[src/rtl/up_down_counter_nbit.sv]
// N-bit up/down counter with parallel load, programmable top value
// and selectable wrap or saturate behaviour at either boundary.
module up_down_counter_nbit #(
  parameter int WIDTH = 3,
  parameter int MAX   = 2**WIDTH-1
) (
  input  logic             clk,
  input  logic             reset,
  input  logic             en,
  input  logic             up,
  input  logic             load,
  input  logic [WIDTH-1:0] load_val,
  input  logic             sat,
  output logic [WIDTH-1:0] q,
  output logic             tc,
  output logic             wrap,
  output logic             ovf
);

  localparam logic [WIDTH-1:0] TOP = WIDTH'(MAX);
  localparam logic [WIDTH-1:0] ONE = WIDTH'(1);

  logic             at_top;
  logic             at_bot;
  logic [WIDTH-1:0] q_nxt;
  logic             wrap_nxt;
  logic             ovf_nxt;

  assign at_top = (q == TOP);
  assign at_bot = (q == '0);
  assign tc     = up ? at_top : at_bot;

  always_comb begin
    q_nxt    = q;
    wrap_nxt = 1'b0;
    ovf_nxt  = ovf;
    if (load) begin
      // Out-of-range loads clamp so q never exceeds TOP.
      q_nxt   = (load_val > TOP) ? TOP : load_val;
      ovf_nxt = 1'b0;
    end else if (en) begin
      if (up) begin
        if (!at_top) begin
          q_nxt = q + ONE;
        end else begin
          ovf_nxt = 1'b1;
          if (!sat) begin
            q_nxt    = '0;
            wrap_nxt = 1'b1;
          end
        end
      end else begin
        if (!at_bot) begin
          q_nxt = q - ONE;
        end else begin
          ovf_nxt = 1'b1;
          if (!sat) begin
            q_nxt    = TOP;
            wrap_nxt = 1'b1;
          end
        end
      end
    end
  end

  always_ff @(posedge clk or posedge reset) begin
    if (reset) begin
      q    <= '0;
      wrap <= 1'b0;
      ovf  <= 1'b0;
    end else begin
      q    <= q_nxt;
      wrap <= wrap_nxt;
      ovf  <= ovf_nxt;
    end
  end

endmodule
[config.mk]
export PLATFORM = ihp-sg13g2
export DESIGN_NAME = up_down_counter_nbit
export DESIGN_NICKNAME = d
export VERILOG_FILES = /design/src/rtl/up_down_counter_nbit.sv
export SDC_FILE = /design/constraint.sdc
export NUM_CORES = 1
export LEC_CHECK = 0
export BUFFER_PORTS_ARGS = -buffer_cell sg13g2_buf_2
export CAP_MARGIN = 20
export CORE_AREA = 20 20 83 86
export DETAILED_ROUTE_END_ITERATION = 16
export DIE_AREA = 0 0 103 106
export GPL_TIMING_DRIVEN = 0
export PLACE_DENSITY = 0.43
export REMOVE_ABC_BUFFERS = 1
export SYNTH_ARGS = -nofsm -noshare
export SYNTH_HDL_FRONTEND = slang
export SYNTH_SLANG_ARGS = --single-unit
[constraint.sdc]
create_clock -name clk -period 1.9 [get_ports clk]
set_clock_uncertainty 0.05 [all_clocks]
set_input_delay 0.19 -clock clk [delete_from_list [all_inputs] [get_ports clk]]
set_output_delay 0.19 -clock clk [all_outputs]
set_load 0.05 [all_outputs]
==> results of run 1 <==
-- sequential cells by signal, summed over array words and instances (netlist names) --
| name | count |
|---|---|
| ovf | 1 |
| wrap | 1 |
| q | 3 |
-- synth_stat cells (all sizes together) --
| master | n |
|---|---|
| inv | 6 |
| nand2b | 6 |
| o21ai | 6 |
| dfrbpq | 5 |
| a21oi | 4 |
| buf | 4 |
| nand2 | 4 |
| a221oi | 2 |
| nand3 | 2 |
| nand3b | 2 |
| nand4 | 2 |
| nor2 | 2 |
| a22oi | 1 |
| and2 | 1 |
| mux2 | 1 |
| nor2b | 1 |
| nor3 | 1 |
| nor4 | 1 |
| or2 | 1 |
-- power by group through the flow --
| stage | clock network (mW) | logic, mW | registers, mW |
|---|---|---|---|
| 2_1_floorplan | 0 | 0.0360 | 0.183 |
| 3_3_place_gp | 0 | 0.0758 | 0.171 |
| 3_5_place_dp | 0 | 0.0978 | 0.158 |
| 4_1_cts | 0.0602 | 0.0983 | 0.156 |
| 5_1_grt | 0.0665 | 0.106 | 0.157 |
| 6_report | 0.0594 | 0.0965 | 0.156 |
-- cells by family after synthesis --
kind of cell / after synthesis / share of synthesized area
buf+inv: 10 / 0.179
simple gates: 23 / 0.308
mux: 1 / 0.0233
flops: 5 / 0.315
compound gates: 13 / 0.175
-- final cells by class --
class / count / area (sq um)
fill: 277 / 2900
multi-input combinational: 37 / 394
sequential: 5 / 245
timing repair buffer: 20 / 171
inverter: 6 / 32.7
clock buffer: 3 / 27.2
clock inverter: 1 / 5.44
-- metal layers --
metal   track usage  vias up  part of all wire
Metal1            -      222                 -
Metal2       0.0593      185              0.53
Metal3       0.0385        0              0.47
Metal4            0        0                 0
Metal5            0        -                 0
-- worst max-delay path, cell delays in order (launching register included) --
cell,delay [ns]
dfrbpq_1,0.17
buf_1,0.13
buf_1,0.17
nor4_2,0.19
nand2b_2,0.14
buf_2,0.15
-- final timing paths --
kind / slack (ns) / end / from / cells after the start
setup / recovery: 0.57 / tc / q[0]$_DFFE_PP0P_ / 5
hold / removal: 0.16 / q[0]$_DFFE_PP0P_ / load_val[0] / 3
setup reg to reg: 0.78 / q[2]$_DFFE_PP0P_ / q[0]$_DFFE_PP0P_ / 6
hold reg to reg: 0.25 / ovf$_DFFE_PP0P_ / ovf$_DFFE_PP0P_ / 2
max in group asynchronous: 1.49 / ovf$_DFFE_PP0P_ / reset / 2
min in group asynchronous: 0.29 / wrap$_DFF_PP0_ / reset / 2
-- stage by stage --
| stage | setup slack (ns) | hold slack [ns] | util |
|---|---|---|---|
| after floorplan | 0.813 | 0.190 | - |
| after global placement | 0.883 | 0.234 | 0.212 |
| after detailed placement | 0.718 | 0.238 | 0.223 |
| after CTS | 0.553 | 0.162 | 0.232 |
| after global routing | 0.477 | 0.166 | 0.232 |
| final | 0.572 | 0.164 | 0.232 |
-- layout by cell type, fill, tap and decap left out, drive strengths merged --
| cell type | synthesis | routed |
|---|---|---|
| nor3 | 1 | 1 |
| mux2 | 1 | 1 |
| nand3 | 2 | 2 |
| nand3b | 2 | 2 |
| o21ai | 6 | 6 |
| inv | 6 | 7 |
| a21oi | 4 | 4 |
| nor4 | 1 | 1 |
| or2 | 1 | 1 |
| nor2b | 1 | 1 |
| dfrbpq | 5 | 5 |
| a22oi | 1 | 1 |
| nor2 | 2 | 2 |
| nand2 | 4 | 4 |
| nand2b | 6 | 6 |
| a221oi | 2 | 2 |
| and2 | 1 | 1 |
| buf | 4 | 23 |
| nand4 | 2 | 2 |
==> out/qor.yml, run 1 <==
status:
  outcome: "complete, no violations"
worst_setup_path:
  endpoint_kind: "output port"
  path_class: "reg2out"
  crit_arrival_ns: 1.09
  critPathLaunchType: "flop"
  crit_fanout: 8
  worstPathRequired_ns: 1.66
power:
  power.share.clock: 0.190
  total_power_uw: 312
  pwr-share-comb: 0.309
  internal_power_uw: 220
  p_sw_frac: 0.294
  p_per_area_mw_per_mm2: 357
  p_seq_frac: 0.500
  p_switching_uw: 91.6
  ir_drop_v: 0.000421
  cellLeakagePower_nw: 183
layout:
  num-nets-final: 82
  synthToLayoutAreaGrowth_pct: 12.4
  fin_area_sq_um: 875
  num_antenna_cells: 0
  layout.cells.non_filler: 72
  drive_above_1_share: 0.319
floorplanning:
  taps: 0
  die_area_sq_mm: 0.0109
  start_util: 0.206
  core_sq_mm: 0.00377
  row_count: 16
  io-pin-count: 15
  die_y_microns: 106
  chipWidth_microns: 103
hold_path:
  hold_path_class: "in2reg"
sta:
  fmax_mhz: 753
  rsz0062_at_grt: "false"
  hold_violations: 0
  setup_viol: 0
  fanout_violations: 0
  relSlewSlack: 0.926
  maxSlewViolCount: 0
  timing.final.crit_share: 0.699
  fin_setup_tns_ns: 0
  final.min_clock_period_ns: 1.33
  max_slew.worst_pin.slew_ns: 0.185
synth:
  syn_avg_cell_area_sq_um: 15.0
  yosys_warnings: 1
  synth_top_area_share: 0.315
  yosysSeqAreaShare: 0.315
  synth_cells: 52
  yosys.cell_types.count: 24
  ys_ff_latch: 5
  yosysTopAreaCell: "dfrbpq_1"
  ys_top_cells_by_area: "dfrbpq_1 31%, o21ai_1 7.0%, buf_8 6.1%"
  synth_area_sq_um: 778
detailed_routing:
  via_per_inst: 5.65
  drtIter0Drc: 17
  vias: 407
  drt-total-wl_mm: 1.77
  first_pass_iters: 3
  postRouteAntennaNets: 0
  drc_errors: 0
  drt-metal2-wl_microns: 932
  routed-wl-metal4_microns: 0
  wl_metal3_microns: 834
  routedWlPerCell_microns: 24.5
placed_design:
  numPortBuffers: 14
  hpwl_mm: 1.44
  place_area_sq_um: 842
  finalWeightedCongestion: 0.508
  place_inst: 68
clocking:
  cts_setup_buffers: 0
  cts_resized: 0
  clk_pin_slew_ns: 0.03
  cts_buffers: 3
  cts_tree: "done"
  clk_latency_ns: 0.14
  cts-root-buf: "buf_2"
  clockBufferDepth: 2
  cts.htree.levels: 1
  postCtsHoldBufs: 0
  cts_sinks: 5
run:
  drv_cap: 0
grt:
  grt_pass1_wl_mm: 2.79
  grt_pass1_vias: 449
  grt-ovfl-total: 0
  grt_util_all_layers: 0.0237
  grt_antenna_before_repair: 0
  grt_max_degree: 9
No activity file was read; power rests on OpenSTA's default activity.
==> inputs of run 2 (changes only) <==
--- a/config.mk
+++ b/config.mk
@@ -11,7 +11,7 @@
 export DETAILED_ROUTE_END_ITERATION = 16
 export DIE_AREA = 0 0 103 106
 export GPL_TIMING_DRIVEN = 0
-export PLACE_DENSITY = 0.43
+export PLACE_DENSITY = 0.44
 export REMOVE_ABC_BUFFERS = 1
 export SYNTH_ARGS = -nofsm -noshare
 export SYNTH_HDL_FRONTEND = slang
==> constraint.sdc (replaced) <==
create_clock -name clk -period 1.22 [get_ports clk]
set_clock_uncertainty 0.05 [all_clocks]
set_input_delay 0.122 -clock clk [delete_from_list [all_inputs] [get_ports clk]]
set_output_delay 0.122 -clock clk [all_outputs]
set_load 0.05 [all_outputs]
==> run 2 against run 1 <==
  * Worst setup slack lost 0.46 ns
  * Register-to-register slack worse by 0.61 ns
  * First-iteration DRC count rose by 29%
  * Via count is 0.25% lower
  * Total power up 57%
  * Critical path depth down 1
  * Largest power group unchanged
==> out/qor.yml, run 2 (synthesized netlist as in run 1, its figures left out) <==
layout:
  synthToLayoutAreaGrowth_pct: 14.0  # was 12.4%
  fillers: 288  # was 277
  reg_top3: "q: 3 flops, ovf: 1 flops, wrap: 1 flops"  # unchanged
  final_cell_mix: "16 x buf_2, 7 x inv_1, 6 x o21ai_1"  # was 17 x buf_2, 7 x inv_1, 6 x o21ai_1, 6 x buf_1
  utilization: 0.235  # was 0.232
  drive_above_1_share: 0.333  # was 0.319
  layout.cells.non_filler: 72  # unchanged
  largest_reg_flops: 3  # unchanged
  num_antenna_cells: 0  # unchanged
  num-nets-final: 82  # unchanged
  regMostFlops: "q"  # unchanged
  fin_area_sq_um: 887  # was 875 sq um
  layout_commonest_cell: "buf_2"  # unchanged
placed_design:
  finalWeightedCongestion: 0.507  # was 0.508
  numPortBuffers: 14  # unchanged
  dp_slack_ns: 0.122  # was 0.718 ns
  hpwl_mm: 1.34  # was 1.44 mm
  place_inst: 68  # unchanged
  place_area_sq_um: 842  # unchanged
sta:
  fanout_violations: 0  # unchanged
  max_slew.worst_pin.slew_ns: 0.166  # was 0.185 ns
  maxSlewViolCount: 0  # unchanged
  fin_ws_ns: 0.116  # was 0.572 ns
  final.min_clock_period_ns: 1.10
  setup_viol: 0  # unchanged
  timing.final.crit_share: 0.905
  rsz0062_at_grt: "false"  # unchanged
  fmax_mhz: 905
  hold_ws_ns: 0.0972  # was 0.164 ns
  fin_setup_tns_ns: 0  # unchanged
  hold_violations: 0  # unchanged
  relSlewSlack: 0.934  # was 0.926
clocking:
  cts_sinks: 5  # unchanged
  cts-root-buf: "buf_2"  # unchanged
  clk_latency_ns: 0.14  # about the same
  cts_buffers: 3  # unchanged
  postCtsHoldBufs: 0  # unchanged
  cts_tree: "done"  # unchanged
  clk_pin_slew_ns: 0.04  # was 0.03 ns
  cts.htree.levels: 1  # unchanged
  clockBufferDepth: 2  # unchanged
worst_setup_path:
  critPathSlowestCell: "dfrbpq_1"  # was nor4_2
  worstPathBufferInverterCount: 2  # was 3
  endpoint_kind: "output port"  # unchanged
  crit_top_cell: "buf_4"  # was buf_1
  critPathLaunchType: "flop"  # unchanged
  max_stage_delay_ns: 0.24  # was 0.19 ns
  crit_fanout: 8  # unchanged
  worstPathRequired_ns: 1.05  # was 1.66 ns
  path_cells: "buf_4 > nor4_2 > nand2b_2 > buf_4"  # was buf_1 > buf_1 > nor4_2 > nand2b_2 > buf_2
  cp_top_family: "simple AND/OR/NAND/NOR gates"  # was buffers and inverters
  path_class: "reg2out"  # unchanged
  crit_arrival_ns: 0.93  # was 1.09 ns
power:
  ir_drop_v: 0.00111  # was 0.000421 V
  p_per_area_mw_per_mm2: 551  # was 357 mW/mm^2
  cellLeakagePower_nw: 180  # was 183 nW
  total_power_uw: 489  # was 312 uW
grt:
  grt_use_metal2: 0.0589  # was 0.0593
  grt_util_metal3: 0.0379  # was 0.0385
  grt_busiest_layer: "Metal2"  # unchanged
  grt_use_metal4: 0  # unchanged
  grt_max_degree: 9  # unchanged
  grt_pass1_vias: 451  # was 449
  grt_antenna_before_repair: 0  # unchanged
  grt_pass1_wl_mm: 2.79  # about the same
  grt_util_all_layers: 0.0234  # was 0.0237
  grt-ovfl-total: 0  # unchanged
floorplanning:
  taps: 0  # unchanged
  chipWidth_microns: 103  # unchanged
  row_count: 16  # unchanged
  die_y_microns: 106  # unchanged
  io-pin-count: 15  # unchanged
  start_util: 0.206  # unchanged
  die_area_sq_mm: 0.0109  # unchanged
  core_sq_mm: 0.00377  # unchanged
detailed_routing:
  routedWlPerCell_microns: 23.1  # was 24.5 microns
  drc_errors: 0  # unchanged
  drtIter0Drc: 22  # was 17
  drt-total-wl_mm: 1.66  # was 1.77 mm
  postRouteAntennaNets: 0  # unchanged
  routed-wl-metal4_microns: 7  # was 0 microns
  via_per_inst: 5.64  # was 5.65
  first_pass_iters: 4  # was 3
  wl_metal3_microns: 762  # was 834 microns
  vias: 406  # was 407
  drt-metal2-wl_microns: 893  # was 932 microns
run:
  drv_cap: 0  # unchanged
status:
  outcome: "complete, no violations"  # unchanged
hold_path:
  hold_path_class: "in2reg"  # unchanged
-- run 2: changes by cell type in the layout (fill, tap and decap cells not counted) --
cell | previous run | this run
buf_4 | 0 | 2
buf_2 | 17 | 16
buf_1 | 6 | 5
-- run 2: layout make-up --
type,instances,area (sq um),share of cell area
multi-input cells,37,394,0.444
inverters,6,32.7,0.0368
clock buffers,3,27.2,0.0307
clock inverters,1,5.44,0.00613
flip-flops and latches,5,245,0.276
repair buffers,20,183,0.207
-- run 2: report_power, final --
group          internal (mW)  total (mW)  switching [mW]
clock                 0.0506      0.0921          0.0413
combinational         0.0581       0.150          0.0915
sequential             0.238       0.247         0.00960
total                  0.346       0.489           0.142
-- run 2: tightest hold or removal path, cell delays in order --
cell	delay [ns]
buf_2	0.06
nand2_1	0.03
o21ai_1	0.04
-- run 2: final timing paths --
path | startpoint | endpoint | cells after the start | slack [ns]
max | q[0]$_DFFE_PP0P_ | tc | 4 | 0.12
min | load_val[0] | q[0]$_DFFE_PP0P_ | 3 | 0.1
max reg2reg | q[2]$_DFFE_PP0P_ | q[1]$_DFFE_PP0P_ | 5 | 0.17
min reg2reg | ovf$_DFFE_PP0P_ | ovf$_DFFE_PP0P_ | 2 | 0.25
max in group asynchronous | reset | q[1]$_DFFE_PP0P_ | 2 | 0.87
min in group asynchronous | reset | ovf$_DFFE_PP0P_ | 2 | 0.23
-- run 2: metal layers --
layer,part of all wire,up-vias
Metal1,-,220
Metal2,0.54,184
Metal3,0.46,2
Metal4,0.0042,0
Metal5,0,-
-- run 2: repair_timing --
action	CTS	global route
setup buffers	0	1
setup endpoints to repair	1	1
resized for setup	2	1
==> inputs of run 3 (changes only) <==
--- a/config.mk
+++ b/config.mk
@@ -11,7 +11,6 @@
 export DETAILED_ROUTE_END_ITERATION = 16
 export DIE_AREA = 0 0 103 106
 export GPL_TIMING_DRIVEN = 0
-export PLACE_DENSITY = 0.44
 export REMOVE_ABC_BUFFERS = 1
 export SYNTH_ARGS = -nofsm -noshare
 export SYNTH_HDL_FRONTEND = slang
==> run 3 against run 2 <==
  * Register-to-register slack better by 0.02 ns
  * Count of clock-buffer cells in the layout unchanged
  * Fmax down 3.2%
  * Global-route usage decreased by 0.21 points
  * Sequential power decreased by 2%
  * Combinational power is essentially flat
  * Largest cell class unchanged
==> out/qor.yml, run 3 (synthesized netlist as in run 1, its figures left out) <==
placed_design:
  numPortBuffers: 14  # unchanged
  finalWeightedCongestion: 0.492  # was 0.507
  hpwl_mm: 1.30  # was 1.34 mm
  place_inst: 68  # unchanged
  place_area_sq_um: 842  # unchanged
power:
  internal_power_uw: 345  # was 346 uW
  ir_drop_v: 0.00159  # was 0.00111 V
  power.share.clock: 0.192  # was 0.188
  p_seq_frac: 0.499  # was 0.506
  p_switching_uw: 141  # was 142 uW
  total_power_uw: 486  # was 489 uW
  p_per_area_mw_per_mm2: 552  # was 551 mW/mm^2
  p_sw_frac: 0.290  # was 0.291
  pwr-share-comb: 0.309  # was 0.306
  cellLeakagePower_nw: 183  # was 180 nW
worst_setup_path:
  max_stage_delay_ns: 0.17  # was 0.24 ns
  critPathSlowestCell: "dfrbpq_1"  # unchanged
  crit_fanout: 8  # unchanged
  critPathLaunchType: "flop"  # unchanged
  worstPathRequired_ns: 1.05  # about the same
  path_class: "reg2out"  # unchanged
  crit_arrival_ns: 0.97  # was 0.93 ns
  endpoint_kind: "output port"  # unchanged
  path_cells: "buf_1 > buf_2 > nor4_2 > nand2b_2 > buf_4"  # was buf_4 > nor4_2 > nand2b_2 > buf_4
run:
  drv_cap: 0  # unchanged
sta:
  max_slew.worst_pin.slew_ns: 0.171  # was 0.166 ns
  relSlewSlack: 0.932  # was 0.934
  timing.final.crit_share: 0.935  # was 0.905
  setup_viol: 0  # unchanged
  hold_violations: 0  # unchanged
  maxSlewViolCount: 0  # unchanged
  fin_setup_tns_ns: 0  # unchanged
  fmax_mhz: 876  # was 905 MHz
  final.min_clock_period_ns: 1.14  # was 1.10 ns
  fanout_violations: 0  # unchanged
  rsz0062_at_grt: "false"  # unchanged
clocking:
  clockBufferDepth: 2  # unchanged
  cts_resized: 0  # was 2
  clk_pin_slew_ns: 0.04  # about the same
  cts_tree: "done"  # unchanged
  cts-root-buf: "buf_2"  # unchanged
  cts_sinks: 5  # unchanged
  cts_setup_buffers: 0  # unchanged
  cts.htree.levels: 1  # unchanged
  clk_latency_ns: 0.14  # about the same
  cts_buffers: 3  # unchanged
  postCtsHoldBufs: 0  # unchanged
floorplanning:
  die_area_sq_mm: 0.0109  # unchanged
  die_y_microns: 106  # unchanged
  taps: 0  # unchanged
  io-pin-count: 15  # unchanged
  row_count: 16  # unchanged
  start_util: 0.206  # unchanged
  chipWidth_microns: 103  # unchanged
  core_sq_mm: 0.00377  # unchanged
layout:
  final_cell_mix: "17 x buf_2, 7 x inv_1, 6 x o21ai_1"  # was 16 x buf_2, 7 x inv_1, 6 x o21ai_1
  num-nets-final: 82  # unchanged
  drive_above_1_share: 0.333  # unchanged
  largest_reg_flops: 3  # unchanged
  fin_area_sq_um: 882  # was 887 sq um
  fillers: 278  # was 288
  num_antenna_cells: 0  # unchanged
  layout.cells.non_filler: 72  # unchanged
  regMostFlops: "q"  # unchanged
  layout_commonest_cell: "buf_2"  # unchanged
  synthToLayoutAreaGrowth_pct: 13.3  # was 14.0%
  reg_top3: "q: 3 flops, ovf: 1 flops, wrap: 1 flops"  # unchanged
grt:
  grt_max_degree: 9  # unchanged
  grt-ovfl-total: 0  # unchanged
  grt_util_all_layers: 0.0213  # was 0.0234
  grt_pass1_vias: 418  # was 451
  grt_antenna_before_repair: 0  # unchanged
  grt_pass1_wl_mm: 2.48  # was 2.79 mm
detailed_routing:
  postRouteAntennaNets: 0  # unchanged
  drt-total-wl_mm: 1.58  # was 1.66 mm
  drtIter0Drc: 28  # was 22
  routedWlPerCell_microns: 21.9  # was 23.1 microns
  vias: 397  # was 406
  via_per_inst: 5.51  # was 5.64
  first_pass_iters: 4  # unchanged
  drc_errors: 0  # unchanged
hold_path:
  hold_path_class: "in2reg"  # unchanged
status:
  outcome: "complete, no violations"  # unchanged
==> run 3: changes by cell type in the layout (fill, tap and decap cells not counted) <==
cell / previous run / this run
buf_4: 2 / 1
buf_2: 16 / 17
==> run 3: final cells by class <==
| class | count | area, sq um | share of cell area |
|---|---|---|---|
| multi-input combinational | 37 | 394 | 0.447 |
| sequential | 5 | 245 | 0.278 |
| timing repair buffer | 20 | 178 | 0.202 |
| inverter | 6 | 32.7 | 0.0370 |
| clock buffer | 3 | 27.2 | 0.0309 |
| clock inverter | 1 | 5.44 | 0.00617 |
==> run 3: power groups by stage <==
stage          logic (mW)  clock network (mW)  registers [mW]
6_report            0.151              0.0934           0.243
5_1_grt             0.164               0.104           0.243
4_1_cts             0.149              0.0950           0.243
3_5_place_dp        0.148                   0           0.245
3_3_place_gp        0.116                   0           0.264
2_1_floorplan      0.0560                   0           0.284
==> run 3: critical path: cells and delay by family, from the launching register on <==
family / cells / cell delay (ns)
buffers and inverters: 3 / 0.36
and+or+nand+nor: 2 / 0.29
DFF: 1 / 0.17
==> run 3: final timing paths <==
| path | slack (ns) | from | cells past startpoint | to |
|---|---|---|---|---|
| max in group asynchronous | 0.87 | reset | 2 | q[1]$_DFFE_PP0P_ |
| hold reg to reg | 0.25 | ovf$_DFFE_PP0P_ | 2 | ovf$_DFFE_PP0P_ |
| setup / recovery | 0.08 | q[1]$_DFFE_PP0P_ | 5 | tc |
| hold / removal | 0.09 | load_val[0] | 3 | q[0]$_DFFE_PP0P_ |
| min in group asynchronous | 0.22 | reset | 2 | ovf$_DFFE_PP0P_ |
| setup reg to reg | 0.19 | q[1]$_DFFE_PP0P_ | 6 | q[1]$_DFFE_PP0P_ |
==> run 3: metal layers <==
| metal | routed length (microns) | up-vias | track usage |
|---|---|---|---|
| Metal5 | 0 | - | 0 |
| Metal4 | 0 | 0 | 0 |
| Metal1 | - | 220 | - |
| Metal3 | 770 | 0 | 0.0388 |
| Metal2 | 808 | 177 | 0.0474 |
==> run 3: through the flow <==
| stage | hold slack (ns) | setup slack [ns] | utilization |
|---|---|---|---|
| floorplan | 0.122 | 0.133 | - |
| global route | 0.0911 | 0.0168 | 0.234 |
| detailed placement | 0.237 | 0.132 | 0.223 |
| finish | 0.0891 | 0.0788 | 0.234 |
| CTS | 0.0892 | 0.00372 | 0.232 |
| global placement | 0.239 | 0.275 | 0.212 |
